**config.mk**
```make
export PLATFORM = ihp-sg13g2
export DESIGN_NAME = router_port_rx_flat
export DESIGN_NICKNAME = d
export VERILOG_FILES = /design/src/rtl/router_port_rx_if.sv /design/src/rtl/router_port_rx.sv /design/src/flat_wrapper.sv
export SDC_FILE = /design/constraint.sdc
export NUM_CORES = 1
export LEC_CHECK = 0
export BUFFER_PORTS_ARGS = -buffer_cell sg13g2_buf_2
export CAP_MARGIN = 20
export CORE_MARGIN = 22
export CORE_UTILIZATION = 46
export CTS_BUF_LIST = sg13g2_buf_8 sg13g2_buf_16
export CTS_CLUSTER_DIAMETER = 120
export DETAILED_ROUTE_END_ITERATION = 12
export GPL_TIMING_DRIVEN = 0
export PLACE_DENSITY = 0.75
export SETUP_SLACK_MARGIN = 0.4
export SKIP_LAST_GASP = 1
export SLEW_MARGIN = 10
export SYNTH_ARGS = -nofsm -noshare
export SYNTH_HDL_FRONTEND = slang
export SYNTH_SLANG_ARGS = --single-unit
```
**constraint.sdc**
```tcl
create_clock -name clock -period 3.8 [get_ports clock]
set_input_delay 0.76 -clock clock [delete_from_list [all_inputs] [get_ports clock]]
set_output_delay 0.76 -clock clock [all_outputs]
set_load 0.005 [all_outputs]
```
**src/rtl/router_port_rx_if.sv**
```systemverilog
// -----------------------------------------------------------------------------
// router_port_rx_if
// Purpose : Groups the serial input and byte-stream output of router_port_rx.
//           Optional statistics signals exist only when RX_STATS_EN is defined.
// Signals :
//   dout, valido_n, frameo_n   serial side, driven by the router output port
//   byte_data/sop/eop/valid    head-of-FIFO byte stream, driven by the receiver
//   byte_ready                 consumer acceptance
//   overflow, frame_err        sticky status flags
//   pkt_cnt, drop_cnt          (RX_STATS_EN) eop bytes pushed / bytes dropped
// Modports:
//   master - the environment (router and consumer side)
//   slave  - router_port_rx itself
// -----------------------------------------------------------------------------
interface router_port_rx_if;
    logic       dout;
    logic       valido_n;
    logic       frameo_n;
    logic [7:0] byte_data;
    logic       byte_sop;
    logic       byte_eop;
    logic       byte_valid;
    logic       byte_ready;
    logic       overflow;
    logic       frame_err;
`ifdef RX_STATS_EN
    logic [15:0] pkt_cnt;
    logic [15:0] drop_cnt;

    modport master (
        output dout, valido_n, frameo_n, byte_ready,
        input  byte_data, byte_sop, byte_eop, byte_valid, overflow, frame_err,
        input  pkt_cnt, drop_cnt
    );
    modport slave (
        input  dout, valido_n, frameo_n, byte_ready,
        output byte_data, byte_sop, byte_eop, byte_valid, overflow, frame_err,
        output pkt_cnt, drop_cnt
    );
`else
    modport master (
        output dout, valido_n, frameo_n, byte_ready,
        input  byte_data, byte_sop, byte_eop, byte_valid, overflow, frame_err
    );
    modport slave (
        input  dout, valido_n, frameo_n, byte_ready,
        output byte_data, byte_sop, byte_eop, byte_valid, overflow, frame_err
    );
`endif
endinterface

```
**src/rtl/router_port_rx.sv**
```systemverilog
// -----------------------------------------------------------------------------
// router_port_rx
// Purpose : Receive side of one router output port. Deserialises the LSB-first
//           serial payload into bytes, tags start/end of packet and buffers
//           {data, sop, eop} in a FIFO presented as a valid/ready byte stream.
// Ports   :
//   clock     in  single rising-edge clock
//   reset_n   in  asynchronous active-low reset
//   rx        slave modport of router_port_rx_if (serial in, byte stream out,
//             sticky overflow / frame_err flags)
// Config  : define RX_STATS_EN to add the 16-bit wrapping pkt_cnt / drop_cnt
//           counters; without it the counters do not exist.
// -----------------------------------------------------------------------------
module router_port_rx #(
    parameter int unsigned FIFO_DEPTH = 16,
    localparam int unsigned AW = $clog2(FIFO_DEPTH)
) (
    input logic            clock,
    input logic            reset_n,
    router_port_rx_if.slave rx
);

    typedef enum logic {StIdle, StRecv} state_e;

    state_e      r_state;
    state_e      w_state_nxt;
    logic        r_armed;
    logic [2:0]  r_bit_cnt;
    logic [6:0]  r_shift;
    logic        r_sop_pend;
    logic [AW:0] r_wr_ptr;
    logic [AW:0] r_rd_ptr;
    logic [9:0]  r_mem [FIFO_DEPTH];
    logic        r_overflow;
    logic        r_frame_err;

    logic        w_accept;
    logic        w_complete;
    logic        w_pkt_end;
    logic        w_enter;
    logic        w_empty;
    logic        w_full;
    logic        w_pop;
    logic        w_push;
    logic        w_drop;
    logic [9:0]  w_entry;

    // After reset the receiver stays deaf until frameo_n has been seen high, so a
    // packet already in flight at reset release is not picked up half way.
    assign w_accept   = !rx.valido_n && ((r_state == StRecv) || (!rx.frameo_n && r_armed));
    assign w_complete = w_accept && (r_bit_cnt == 3'd7);
    assign w_pkt_end  = (r_state == StRecv) && rx.frameo_n;
    assign w_enter    = (r_state == StIdle) && (w_state_nxt == StRecv);

    // Entry layout: {data[7:0], sop, eop}; eop is frameo_n of the completing cycle.
    assign w_entry = {rx.dout, r_shift, r_sop_pend, rx.frameo_n};

    // FIFO status; pointers carry one extra wrap bit.
    assign w_empty = (r_wr_ptr == r_rd_ptr);
    assign w_full  = (r_wr_ptr[AW] != r_rd_ptr[AW]) &&
                     (r_wr_ptr[AW-1:0] == r_rd_ptr[AW-1:0]);
    assign w_pop   = !w_empty && rx.byte_ready;
    assign w_push  = w_complete && (!w_full || w_pop);
    assign w_drop  = w_complete && w_full && !w_pop;

    // FSM state register
    always_ff @(posedge clock or negedge reset_n) begin
        if (!reset_n) begin
            r_state <= StIdle;
        end else begin
            r_state <= w_state_nxt;
        end
    end

    // FSM next state
    always_comb begin
        w_state_nxt = r_state;
        unique case (r_state)
            StIdle: if (!rx.frameo_n && r_armed) w_state_nxt = StRecv;
            StRecv: if (rx.frameo_n)             w_state_nxt = StIdle;
            default: w_state_nxt = StIdle;
        endcase
    end

    // Deserialiser and framing state
    always_ff @(posedge clock or negedge reset_n) begin
        if (!reset_n) begin
            r_armed     <= 1'b0;
            r_bit_cnt   <= 3'd0;
            r_shift     <= 7'd0;
            r_sop_pend  <= 1'b0;
            r_frame_err <= 1'b0;
        end else begin
            if (rx.frameo_n) begin
                r_armed <= 1'b1;
            end

            if (w_accept && (r_bit_cnt != 3'd7)) begin
                r_shift[r_bit_cnt] <= rx.dout;
            end

            if (w_pkt_end) begin
                r_bit_cnt <= 3'd0;
            end else if (w_accept) begin
                r_bit_cnt <= r_bit_cnt + 3'd1;
            end

            // sop belongs to the first completed byte of the packet, kept or dropped.
            if (w_enter) begin
                r_sop_pend <= 1'b1;
            end else if (w_complete || (w_state_nxt == StIdle)) begin
                r_sop_pend <= 1'b0;
            end

            // Packet ended without completing a byte in its final cycle.
            if (w_pkt_end && !w_complete) begin
                r_frame_err <= 1'b1;
            end
        end
    end

    // FIFO pointers and overflow flag
    always_ff @(posedge clock or negedge reset_n) begin
        if (!reset_n) begin
            r_wr_ptr   <= '0;
            r_rd_ptr   <= '0;
            r_overflow <= 1'b0;
        end else begin
            if (w_push) begin
                r_wr_ptr <= r_wr_ptr + 1'b1;
            end
            if (w_pop) begin
                r_rd_ptr <= r_rd_ptr + 1'b1;
            end
            if (w_drop) begin
                r_overflow <= 1'b1;
            end
        end
    end

    // FIFO storage; contents are only observed through the empty-gated head.
    always_ff @(posedge clock) begin
        if (w_push) begin
            r_mem[r_wr_ptr[AW-1:0]] <= w_entry;
        end
    end

    // Head outputs read out at the read pointer, forced to zero while empty.
    always_comb begin
        rx.byte_data  = 8'd0;
        rx.byte_sop   = 1'b0;
        rx.byte_eop   = 1'b0;
        rx.byte_valid = !w_empty;
        if (!w_empty) begin
            rx.byte_data = r_mem[r_rd_ptr[AW-1:0]][9:2];
            rx.byte_sop  = r_mem[r_rd_ptr[AW-1:0]][1];
            rx.byte_eop  = r_mem[r_rd_ptr[AW-1:0]][0];
        end
    end

    assign rx.overflow  = r_overflow;
    assign rx.frame_err = r_frame_err;

`ifdef RX_STATS_EN
    logic [15:0] r_pkt_cnt;
    logic [15:0] r_drop_cnt;

    // Free-running wrapping counters.
    always_ff @(posedge clock or negedge reset_n) begin
        if (!reset_n) begin
            r_pkt_cnt  <= 16'd0;
            r_drop_cnt <= 16'd0;
        end else begin
            if (w_push && rx.frameo_n) begin
                r_pkt_cnt <= r_pkt_cnt + 16'd1;
            end
            if (w_drop) begin
                r_drop_cnt <= r_drop_cnt + 16'd1;
            end
        end
    end

    assign rx.pkt_cnt  = r_pkt_cnt;
    assign rx.drop_cnt = r_drop_cnt;
`endif

endmodule
```
**src/flat_wrapper.sv**
```systemverilog
// flat-port wrapper written by rule: the top's interface ports become plain ports
module router_port_rx_flat 
#(
    parameter int unsigned FIFO_DEPTH = 16,
    localparam int unsigned AW = $clog2(FIFO_DEPTH)
)
  (clock, reset_n, rx_dout, rx_valido_n, rx_frameo_n, rx_byte_ready, rx_byte_data, rx_byte_sop, rx_byte_eop, rx_byte_valid, rx_overflow, rx_frame_err);
  router_port_rx_if rx_i ();
  input logic clock;
  input logic reset_n;
  input wire logic [$bits(rx_i.dout)-1:0] rx_dout;
  input wire logic [$bits(rx_i.valido_n)-1:0] rx_valido_n;
  input wire logic [$bits(rx_i.frameo_n)-1:0] rx_frameo_n;
  input wire logic [$bits(rx_i.byte_ready)-1:0] rx_byte_ready;
  output wire logic [$bits(rx_i.byte_data)-1:0] rx_byte_data;
  output wire logic [$bits(rx_i.byte_sop)-1:0] rx_byte_sop;
  output wire logic [$bits(rx_i.byte_eop)-1:0] rx_byte_eop;
  output wire logic [$bits(rx_i.byte_valid)-1:0] rx_byte_valid;
  output wire logic [$bits(rx_i.overflow)-1:0] rx_overflow;
  output wire logic [$bits(rx_i.frame_err)-1:0] rx_frame_err;
  assign rx_i.dout = rx_dout;
  assign rx_i.valido_n = rx_valido_n;
  assign rx_i.frameo_n = rx_frameo_n;
  assign rx_i.byte_ready = rx_byte_ready;
  assign rx_byte_data = rx_i.byte_data;
  assign rx_byte_sop = rx_i.byte_sop;
  assign rx_byte_eop = rx_i.byte_eop;
  assign rx_byte_valid = rx_i.byte_valid;
  assign rx_overflow = rx_i.overflow;
  assign rx_frame_err = rx_i.frame_err;
  router_port_rx #(.FIFO_DEPTH(FIFO_DEPTH)) u_core (.clock(clock), .reset_n(reset_n), .rx(rx_i));
endmodule
```
==> summary.txt, run 1 <==
Sink Count: 185
area of the multi-input gates: 5880 sq um
total gr overflow: 0
Antenna Nets Post-Route: 0
setup TNS: 0 ns
yosys warns: 1
critical path startpoint: u_core.r_rd_ptr[1]
Clock Pin Slew Worst Setup and Hold Paths: 0.03 ns
initial DRC count: 318
Die X: 228 um
Area after DPL: 17,200 sq um
Via Count: 5,395
CTS Buf Count: 49
Port Buffer Count: 16
most frequent cells in the layout: 185 x dfrbpq_1, 170 x mux2_1, 160 x tiehi, 86 x buf_1, 40 x mux4_1
HP Class: flip-flop to flip-flop
final core occ: 56.3%
CP arrival: 2.32 ns
critical-path maximum fanout: 8
CTS tree: done
ratio of cells with drive above 1 in the final layout: 10.7%
Reg area: 9060 sq um
flop2flop setup slack: 1.54 ns
synthesized area per cell: 26.3 sq um
cts hold-fix bufs: 0
Starting Density: 46.7%
Cell Rows: 48
root buffer cell: buf_8
maxcap violations: 0
Max Slew Vio Count: 0
Finished Cell Area: 18,700 sq um
fill count: 1,653
Die ar.: 51,900 sq um
drt pass-1 iters: 5
crit path buf inv count: 6
Tapcells: 0
synthesis-to-finish area growth: 20.6%
R2R depth: 11
Crit path required time: 3.04 ns
Die Ht: 228 um
Avg Vias per Cell: 6.19
status: finished with violations
vias in the first global route: 5,799
hold_ws: 0.286 ns
# H-tree levels: 5
slowest CP cell: buf_1
Final Cycle Share: 81.1%
Cell Area, Synth: 15,500 sq um
violated checks: max-fanout violations
critical path start-end classification: flip-flop to primary output
Crit path max-delay family: buffers and inverters
Post-Syn Instances: 591
WL Metal2: 15.1 mm
final WL: 31.2 mm
critical path cell sequence: buf_8 -> buf_1 -> xor2_1 -> nor4_2 -> and2_1 -> buf_1 -> buf_1 -> inv_1 -> o21ai_1 -> a21oi_1 -> buf_2
peak supply drop: 5940 uV
critical path depth: 11
Setup Fix Bufs, Post-CTS: 0
DRC viols: 0
max_slew headroom: 79.6%
Setup Viol. Count Final: 0
Ports: 19
crit path capture: rx_byte_data[1]
gpl congestion: 0.479
post-CTS sizing: 0
sequential area share after synthesis: 58.3%
Placeable Area: 33,300 sq um
Final min period: 3.08 ns
Metal3 WL: 14.8 mm
reg-to-reg startpoint: u_core.r_rd_ptr[1]
GRT Overall Usage: 8.30%
CP peak stage delay: 0.27 ns
RSZ-0062 raised after global routing: no
Distinct cells, synth: 26
max-fanout violation count: 1
antenna violations before repair: 0
Pleak: 1040 nW
Synth Register Bits: 185
Metal4 WL post-DR: 1.25 mm
RR Endpoint: u_core.r_mem[2][9]
most frequent CP cell: buf_1
crit path launch type: flip-flop
layout net count: 873
most common cell after layout, fill and taps aside: dfrbpq_1
Worst-Margin Slew: 0.511 ns
WL per Instance: 35.7 um
Clock Path Buffers: 3
FMAX: 325 MHz
Worst-Skew Late Latency: 0.38 ns
first-pass GRT wire length: 46.2 mm
largest net degree at the start of global routing: 17
final hold vios: 0
CP endpoint kind: primary output
Setup Skew: 0.00764 ns
n_diodes: 0
power per cell area: 304 nW/um^2
detailed placer's ending HPWL: 23.0 mm
==> cell families after synthesis <==
group                     after synthesis  synth area share (%)
and+or+nand+nor                        74                  4.30
other                                   1                0.0467
muxes                                 210                  29.7
DFF                                   185                  58.3
xor gates and xnor gates               15                  1.40
AOI/OAI and AO/OA                      38                  2.45
buffers and inverters                  68                  3.82
==> flip-flops by register name (all words and copies together) (netlist names) <==
register,count
u_core.r_mem,160
u_core.r_armed,1
u_core.r_state,1
u_core.rx.overflow,1
u_core.r_sop_pend,1
u_core.rx.frame_err,1
u_core.r_bit_cnt,3
u_core.r_rd_ptr,5
u_core.r_shift,7
u_core.r_wr_ptr,5
==> Yosys cell counts <==
master	instances	area [sq um]
a22oi_1	14	152
inv_1	5	27.2
o21ai_1	7	63.5
dfrbpq_1	185	9060
mux2_1	170	3080
nor4_2	1	21.8
a21oi_1	15	136
buf_2	21	191
nor2b_1	7	63.5
nand4_1	6	65.3
buf_4	3	43.5
buf_8	3	70.8
nand2_1	9	65.3
or2_1	3	27.2
mux4_1	40	1520
nand3_1	21	191
nand2b_1	5	45.4
tiehi	1	7.26
nor2_1	8	58.1
xor2_1	6	87.1
nor3_1	7	63.5
a221oi_1	2	29.0
xnor2_1	9	131
nand3b_1	1	12.7
and2_1	6	54.4
buf_1	36	261
==> cell type report <==
| cell class | instances | share of cell area [%] |
|---|---|---|
| flip-flops and latches | 185 | 48.4 |
| multi-input cells | 337 | 31.3 |
| repair buffers | 66 | 2.71 |
| tie cells | 160 | 6.20 |
| plain buffers | 63 | 3.02 |
| inverters | 5 | 0.145 |
| clock buffers | 49 | 8.03 |
| clock inverters | 7 | 0.203 |
==> how the worst min path moves through the flow <==
stage	start	endpoint	slack, ns	depth (start not counted)
6_report	u_core.rx.frame_err	u_core.rx.frame_err	0.29	1
5_1_grt	u_core.rx.frame_err	u_core.rx.frame_err	0.30	1
4_1_cts	u_core.r_rd_ptr[4]	u_core.r_rd_ptr[4]	0.29	1
3_5_place_dp	u_core.rx.frame_err	u_core.rx.frame_err	0.28	1
3_3_place_gp	u_core.r_rd_ptr[4]	u_core.r_rd_ptr[4]	0.28	1
2_1_floorplan	u_core.r_rd_ptr[4]	u_core.r_rd_ptr[4]	0.26	1
==> layer usage <==
metal / vias to the layer above / share of wire, % / global-route usage (%)
Metal2: 2522 / 48 / 18.9
Metal1: 2746 / - / -
Metal3: 121 / 48 / 14.2
Metal5: - / 0.035 / 0
Metal4: 6 / 4.0 / 0.563
==> per-stage QoR <==
step	power, W	setup WS, ns	instances
after floorplan	0.00355	1.95	750
after global placement	0.00378	1.39	766
after detailed placement	0.00384	1.13	816
after CTS	0.00570	0.713	872
after global routing	0.00584	0.550	872
final	0.00569	0.719	872
==> power by group <==
part	switching, W	internal [W]
Combinational	0.000500	0.000588
Sequential	0.0000164	0.00271
Clock	0.000619	0.00126
Total	0.00113	0.00456
No activity file was read; power rests on OpenSTA's default activity.
==> run 2, diff against run 1 <==
- clock period: 3.8 -> 2.9 ns (I/O delays scaled with it)
==> run 2 against run 1 <==
- non-clock buffer count grew 1
- combinational power is 33% higher
- critical path depth is 4 lower
- worst setup slack worse by 0.27 ns
- count of clock-buffer cells in the layout did not move
- largest power group unchanged
- highest routed layer is now Metal4
- sequential share of layout area down 0.16 points
- power up 32%
- critical path type unchanged
- the run still ends with max-fanout violations unresolved
- first-iteration DRC count fell by 13%
- largest cell class unchanged
- sequential power grew 31%
==> summary.txt, run 2 (synthesis results as in run 1) <==
crit path capture: rx_byte_data[4]
HP Class: flip-flop to flip-flop
first-pass GRT wire length: 46.3 mm
final setup margin: 0.452 ns
Die Ht: 228 um
CP peak stage delay: 0.46 ns
power per cell area: 398 nW/um^2
Worst-Margin Slew: 0.531 ns
gpl congestion: 0.479
Die ar.: 51,900 sq um
R2R depth: 12
most common cell after layout, fill and taps aside: dfrbpq_1
max_slew headroom: 78.8%
DRC viols: 0
Crit path max-delay family: buffers and inverters
Metal3 WL: 14.8 mm
synthesis-to-finish area growth: 21.0%
maxcap violations: 0
CTS Buf Count: 49
layout net count: 874
crit path buf inv count: 4
Finished Cell Area: 18,800 sq um
max-fanout violation count: 1
Pleak: 1040 nW
critical path depth: 7
RSZ-0062 raised after global routing: yes
CP arrival: 1.87 ns
Worst-Skew Late Latency: 0.38 ns
RR Endpoint: u_core.r_mem[15][1]
antenna violations before repair: 0
CTS tree: done
Metal4 WL post-DR: 1.10 mm
Post-Place Setup Slack: 0.408 ns
detailed placer's ending HPWL: 23.0 mm
most frequent CP cell: buf_2
Tapcells: 0
reg-to-reg startpoint: u_core.r_rd_ptr[1]
Starting Density: 46.7%
vias in the first global route: 5,813
total gr overflow: 0
# H-tree levels: 5
Area after DPL: 17,200 sq um
ratio of cells with drive above 1 in the final layout: 12.4%
final WL: 31.3 mm
Ports: 19
drt pass-1 iters: 6
critical path cell sequence: buf_8 -> buf_2 -> buf_1 -> nor2b_1 -> a22oi_1 -> a21oi_1 -> buf_2
max reg flops: 160
setup TNS: 0 ns
critical-path maximum fanout: 8
Final Cycle Share: 84.4%
Clock Pin Slew Worst Setup and Hold Paths: 0.03 ns
FMAX: 409 MHz
violated checks: max-fanout violations
Die X: 228 um
most frequent cells in the layout: 185 x dfrbpq_1, 170 x mux2_1, 160 x tiehi, 74 x buf_1, 45 x buf_2
Via Count: 5,333
hold_ws: 0.286 ns
Sink Count: 185
CP endpoint kind: primary output
Clock Path Buffers: 3
Max Slew Vio Count: 0
Setup Skew: 0.00882 ns
critical path startpoint: u_core.r_rd_ptr[1]
flop2flop setup slack: 0.74 ns
Cell Rows: 48
Port Buffer Count: 16
Setup Viol. Count Final: 0
Final min period: 2.45 ns
GRT Overall Usage: 8.33%
peak supply drop: 7790 uV
cts hold-fix bufs: 0
n_diodes: 0
root buffer cell: buf_8
Crit path required time: 2.32 ns
Pwr Total: 0.00749 W
status: finished with violations
final hold vios: 0
crit path launch type: flip-flop
slowest CP cell: nor2b_1
Placeable Area: 33,300 sq um
initial DRC count: 278
fill count: 1,645
Antenna Nets Post-Route: 0
area of the multi-input gates: 5880 sq um
largest net degree at the start of global routing: 17
WL Metal2: 15.3 mm
critical path start-end classification: flip-flop to primary output
WL per Instance: 35.8 um
Reg area: 9060 sq um
Avg Vias per Cell: 6.11
hold_sp: u_core.rx.frame_err
==> run 2: cell count changes in the layout (fill, tap and decap cells not counted) <==
| cell | before | now |
|---|---|---|
| buf_1 | 86 | 74 |
| buf_2 | 37 | 45 |
| inv_1 | 12 | 11 |
| inv_2 | 0 | 1 |
| nor2_1 | 8 | 7 |
| buf_4 | 3 | 8 |
| nor2_2 | 0 | 1 |
==> run 2: metrics by stage <==
stage / util, % / instances
2_1_floorplan: - / 750
3_3_place_gp: 50.6 / 766
3_5_place_dp: 51.7 / 816
4_1_cts: 56.4 / 873
5_1_grt: 56.5 / 873
6_report: 56.5 / 873
==> run 2: worst min-delay path by stage <==
stage,to,cells past startpoint
floorplan,u_core.r_rd_ptr[4],1
global placement,u_core.r_rd_ptr[4],1
detailed placement,u_core.rx.frame_err,1
CTS,u_core.r_rd_ptr[4],1
global route,u_core.rx.frame_err,1
finish,u_core.rx.frame_err,1
==> run 2: area by class of cell <==
class	instances	area share, %
Clock inverter	7	0.203
Multi-Input combinational cell	337	31.3
Tie cell	160	6.17
Clock buffer	49	8.00
Sequential cell	185	48.2
Timing Repair Buffer	67	2.99
Inverter	5	0.154
Buffer	63	3.03
==> run 2: where the power goes <==
part | switching (W) | internal, W
logic | 0.000668 | 0.000785
registers | 0.0000218 | 0.00355
clock network | 0.000817 | 0.00164
total | 0.00151 | 0.00598
==> run 2: what timing repair did <==
action,in CTS,in global routing
cloned,0,0
setup buffers,1,0
pin swaps,1,0
gates resized for setup,11,9
endpoints found under the setup margin,11,9
==> run 2: metal layers <==
metal	share of wire [%]	vias up	GRT usage, %
Metal4	3.5	0	0.538
Metal1	-	2747	-
Metal5	0	-	0
Metal2	49	2480	19.0
Metal3	47	106	14.3
==> run 3, diff against run 2 <==
- ABC_AREA: default -> 1
- PLACE_DENSITY: 0.75 -> 0.74
- clock period: 2.9 -> 2.4 ns (I/O delays scaled with it)
==> run 3 against run 2 <==
- core utilization rose by 4.1 points
- largest cell class unchanged
- first-iteration DRC count grew to 3.3 times the previous value
- register-to-register slack worse by 0.66 ns
- the flow still finishes with violations (max-fanout violations)
- largest power group is now combinational logic
- hold slack worse by 0.0093 ns
- non-clock buffer count up 142
- clock power rose by 23%
==> summary.txt, run 3 <==
Post-Place Cells: 1,442
synthesized area per cell: 15.5 sq um
crit path launch type: flip-flop
Distinct cells, synth: 29
Finished Cell Area: 23,700 sq um
Cell Area, Synth: 18,200 sq um
top cell type's share of synthesized area: 49.8%
first-pass GRT wire length: 73.2 mm
most frequent CP cell: buf_1
Clock Path Buffers: 3
max-fanout violation count: 1
Crit path required time: 2.66 ns
Max Slew Vio Count: 0
CTS Buf Count: 49
WHS Path Cells: 3
most frequent cell after synthesis: nand3_1
most common cell after layout, fill and taps aside: nand3_1
detailed placer's ending HPWL: 35.6 mm
Tapcells: 0
hold_sp: rx_frameo_n
power per cell area: 515 nW/um^2
Final min period: 2.32 ns
layout net count: 1,559
most frequent cells in the layout: 232 x nand3_1, 211 x nand2_1, 184 x dfrbpq_1, 167 x nand2_2, 160 x tiehi
max_slew headroom: 84.0%
FMAX: 431 MHz
ratio of cells with drive above 1 in the final layout: 25.2%
GRT Overall Usage: 11.3%
Port Buffer Count: 16
Clock Pin Slew Worst Setup and Hold Paths: 0.03 ns
DRC viols: 0
fill count: 1,928
largest net degree at the start of global routing: 17
Via Count: 9,892
final hold vios: 0
reg-to-reg startpoint: u_core.r_rd_ptr[0]
Worst Hold Path EP: u_core.r_mem[8][0]
Placeable Area: 39,100 sq um
flop2flop setup slack: 0.08 ns
RSZ-0062 raised after global routing: yes
drt pass-1 iters: 5
Synth top cells by count: 232 x nand3_1, 214 x nand2_1, 185 x dfrbpq_1, 164 x nand2_2, 65 x nand2b_1
Avg Vias per Cell: 6.35
Post-Syn Instances: 1,175
yosys warns: 1
CTS tree: done
Area contributors post-synth: dfrbpq_1 50%, nand3_1 12%, nand2_2 9.8%, nand2_1 8.5%, nand2b_1 3.2%
critical path start-end classification: flip-flop to flip-flop
root buffer cell: buf_8
synthesis-to-finish area growth: 30.0%
critical-path maximum fanout: 3
n_diodes: 0
final WL: 51.3 mm
Final Cycle Share: 96.7%
Setup Skew: 0.00797 ns
violated checks: max-fanout violations
antenna violations before repair: 0
Post-Place Setup Slack: -0.142 ns
final setup margin: 0.0801 ns
CP endpoint kind: flip-flop
gpl congestion: 0.500
Ports: 19
Die X: 243 um
CP arrival: 2.58 ns
Top Layer Used: Metal5
Cell Rows: 52
Setup Viol. Count Final: 0
Worst-Margin Slew: 0.401 ns
CP peak stage delay: 0.19 ns
total gr overflow: 0
initial DRC count: 914
peak supply drop: 11,500 uV
HP Class: input port to flip-flop
Metal4 WL post-DR: 6.79 mm
Die Ht: 243 um
# H-tree levels: 5
Worst-Skew Late Latency: 0.38 ns
hold_ws: 0.276 ns
Antenna Nets Post-Route: 0
Pleak: 1160 nW
max reg flops: 160
status: finished with violations
Sink Count: 185
Main synth FF type: dfrbpq_1
Metal3 WL: 21.0 mm
Die ar.: 59,000 sq um
WL Metal2: 23.3 mm
Synth area leader: dfrbpq_1
R2R depth: 30
RR Endpoint: u_core.r_rd_ptr[1]
non-filler instance count after layout: 1,558
maxcap violations: 0
slowest CP cell: dfrbpq_2
sequential area share after synthesis: 49.8%
vias in the first global route: 9,529
Synth Register Bits: 185
Starting Density: 46.6%
Area after DPL: 20,200 sq um
WL per Instance: 32.9 um
[run 3: changes by cell type after synthesis, sizes merged, moves of 15 or more]
cell and delta:
nand2 +369, mux2 -170, a21oi +44, mux4 -40
buf +41, nand2b +61, o21ai +21, nand3 +211
inv +37, nor2 +15
[run 3: repair_timing]
action	in CTS	in global routing
hold buffers	0	0
gates resized for setup	164	34
pin swaps	43	28
setup buffers	48	12
endpoints found under the setup margin	67	49
[run 3: how the worst max path moves through the flow]
stage | from | end | slack, ns | cells past startpoint
finish | u_core.r_rd_ptr[0] | u_core.r_rd_ptr[1] | 0.08 | 30
detailed placement | rx_frameo_n | u_core.r_mem[9][1] | -0.14 | 14
CTS | u_core.r_rd_ptr[0] | rx_byte_data[0] | 0.29 | 11
global route | u_core.r_rd_ptr[0] | u_core.r_rd_ptr[1] | -0.02 | 30
global placement | u_core.r_rd_ptr[1] | rx_byte_data[0] | 0.18 | 9
floorplan | rx_frameo_n | u_core.r_mem[0][1] | 0.89 | 10
[run 3: cell families (layout without fill, tap and decap cells)]
family	after synthesis	count (layout)	share of synthesized area, %
AND/OR/NAND/NOR	735	735	36.5
flip-flops	185	185	49.8
buffers and inverters	146	370	7.81
AO/OA/AOI/OAI	97	97	5.00
XOR/XNOR	11	11	0.877
other	1	160	0.0399
[run 3: routing by layer]
metal   GRT usage [%]  up-vias
Metal1              -     4598
Metal2           27.5     4552
Metal3           17.0      703
Metal4           2.21       39
Metal5              0        -
[run 3: metrics by stage]
step / total power (W) / util, % / TNS (ns)
final: 0.0122 / 60.6 / 0
after global routing: 0.0125 / 60.6 / -0.0305
after CTS: 0.0116 / 59.5 / 0
after detailed placement: 0.00743 / 51.7 / -4.23
after global placement: 0.00718 / 49.9 / 0
after floorplan: 0.00604 / - / 0
[run 3: worst max-delay path: cells and delay by family, from the launching register on]
| kind | cells | cell delay, ns |
|---|---|---|
| buffers and inverters | 27 | 1.83 |
| AND/OR/NAND/NOR | 2 | 0.12 |
| AO/OA/AOI/OAI | 1 | 0.04 |
| flip-flops | 1 | 0.19 |
[run 3: area by class of cell]
| cell class | instances | area [sq um] | area share (%) |
|---|---|---|---|
| sequential | 185 | 9060 | 38.3 |
| multi-input combinational | 843 | 7880 | 33.3 |
| timing repair buffer | 168 | 2200 | 9.30 |
| buffer | 104 | 1550 | 6.55 |
| clock buffer | 49 | 1500 | 6.35 |
| tie | 160 | 1160 | 4.91 |
| inverter | 42 | 269 | 1.13 |
| clock inverter | 7 | 38.1 | 0.161 |
[run 3: power by group]
part,internal [W],switching (W)
logic,0.00200,0.00267
clock network,0.00199,0.00103
registers,0.00444,0.0000647
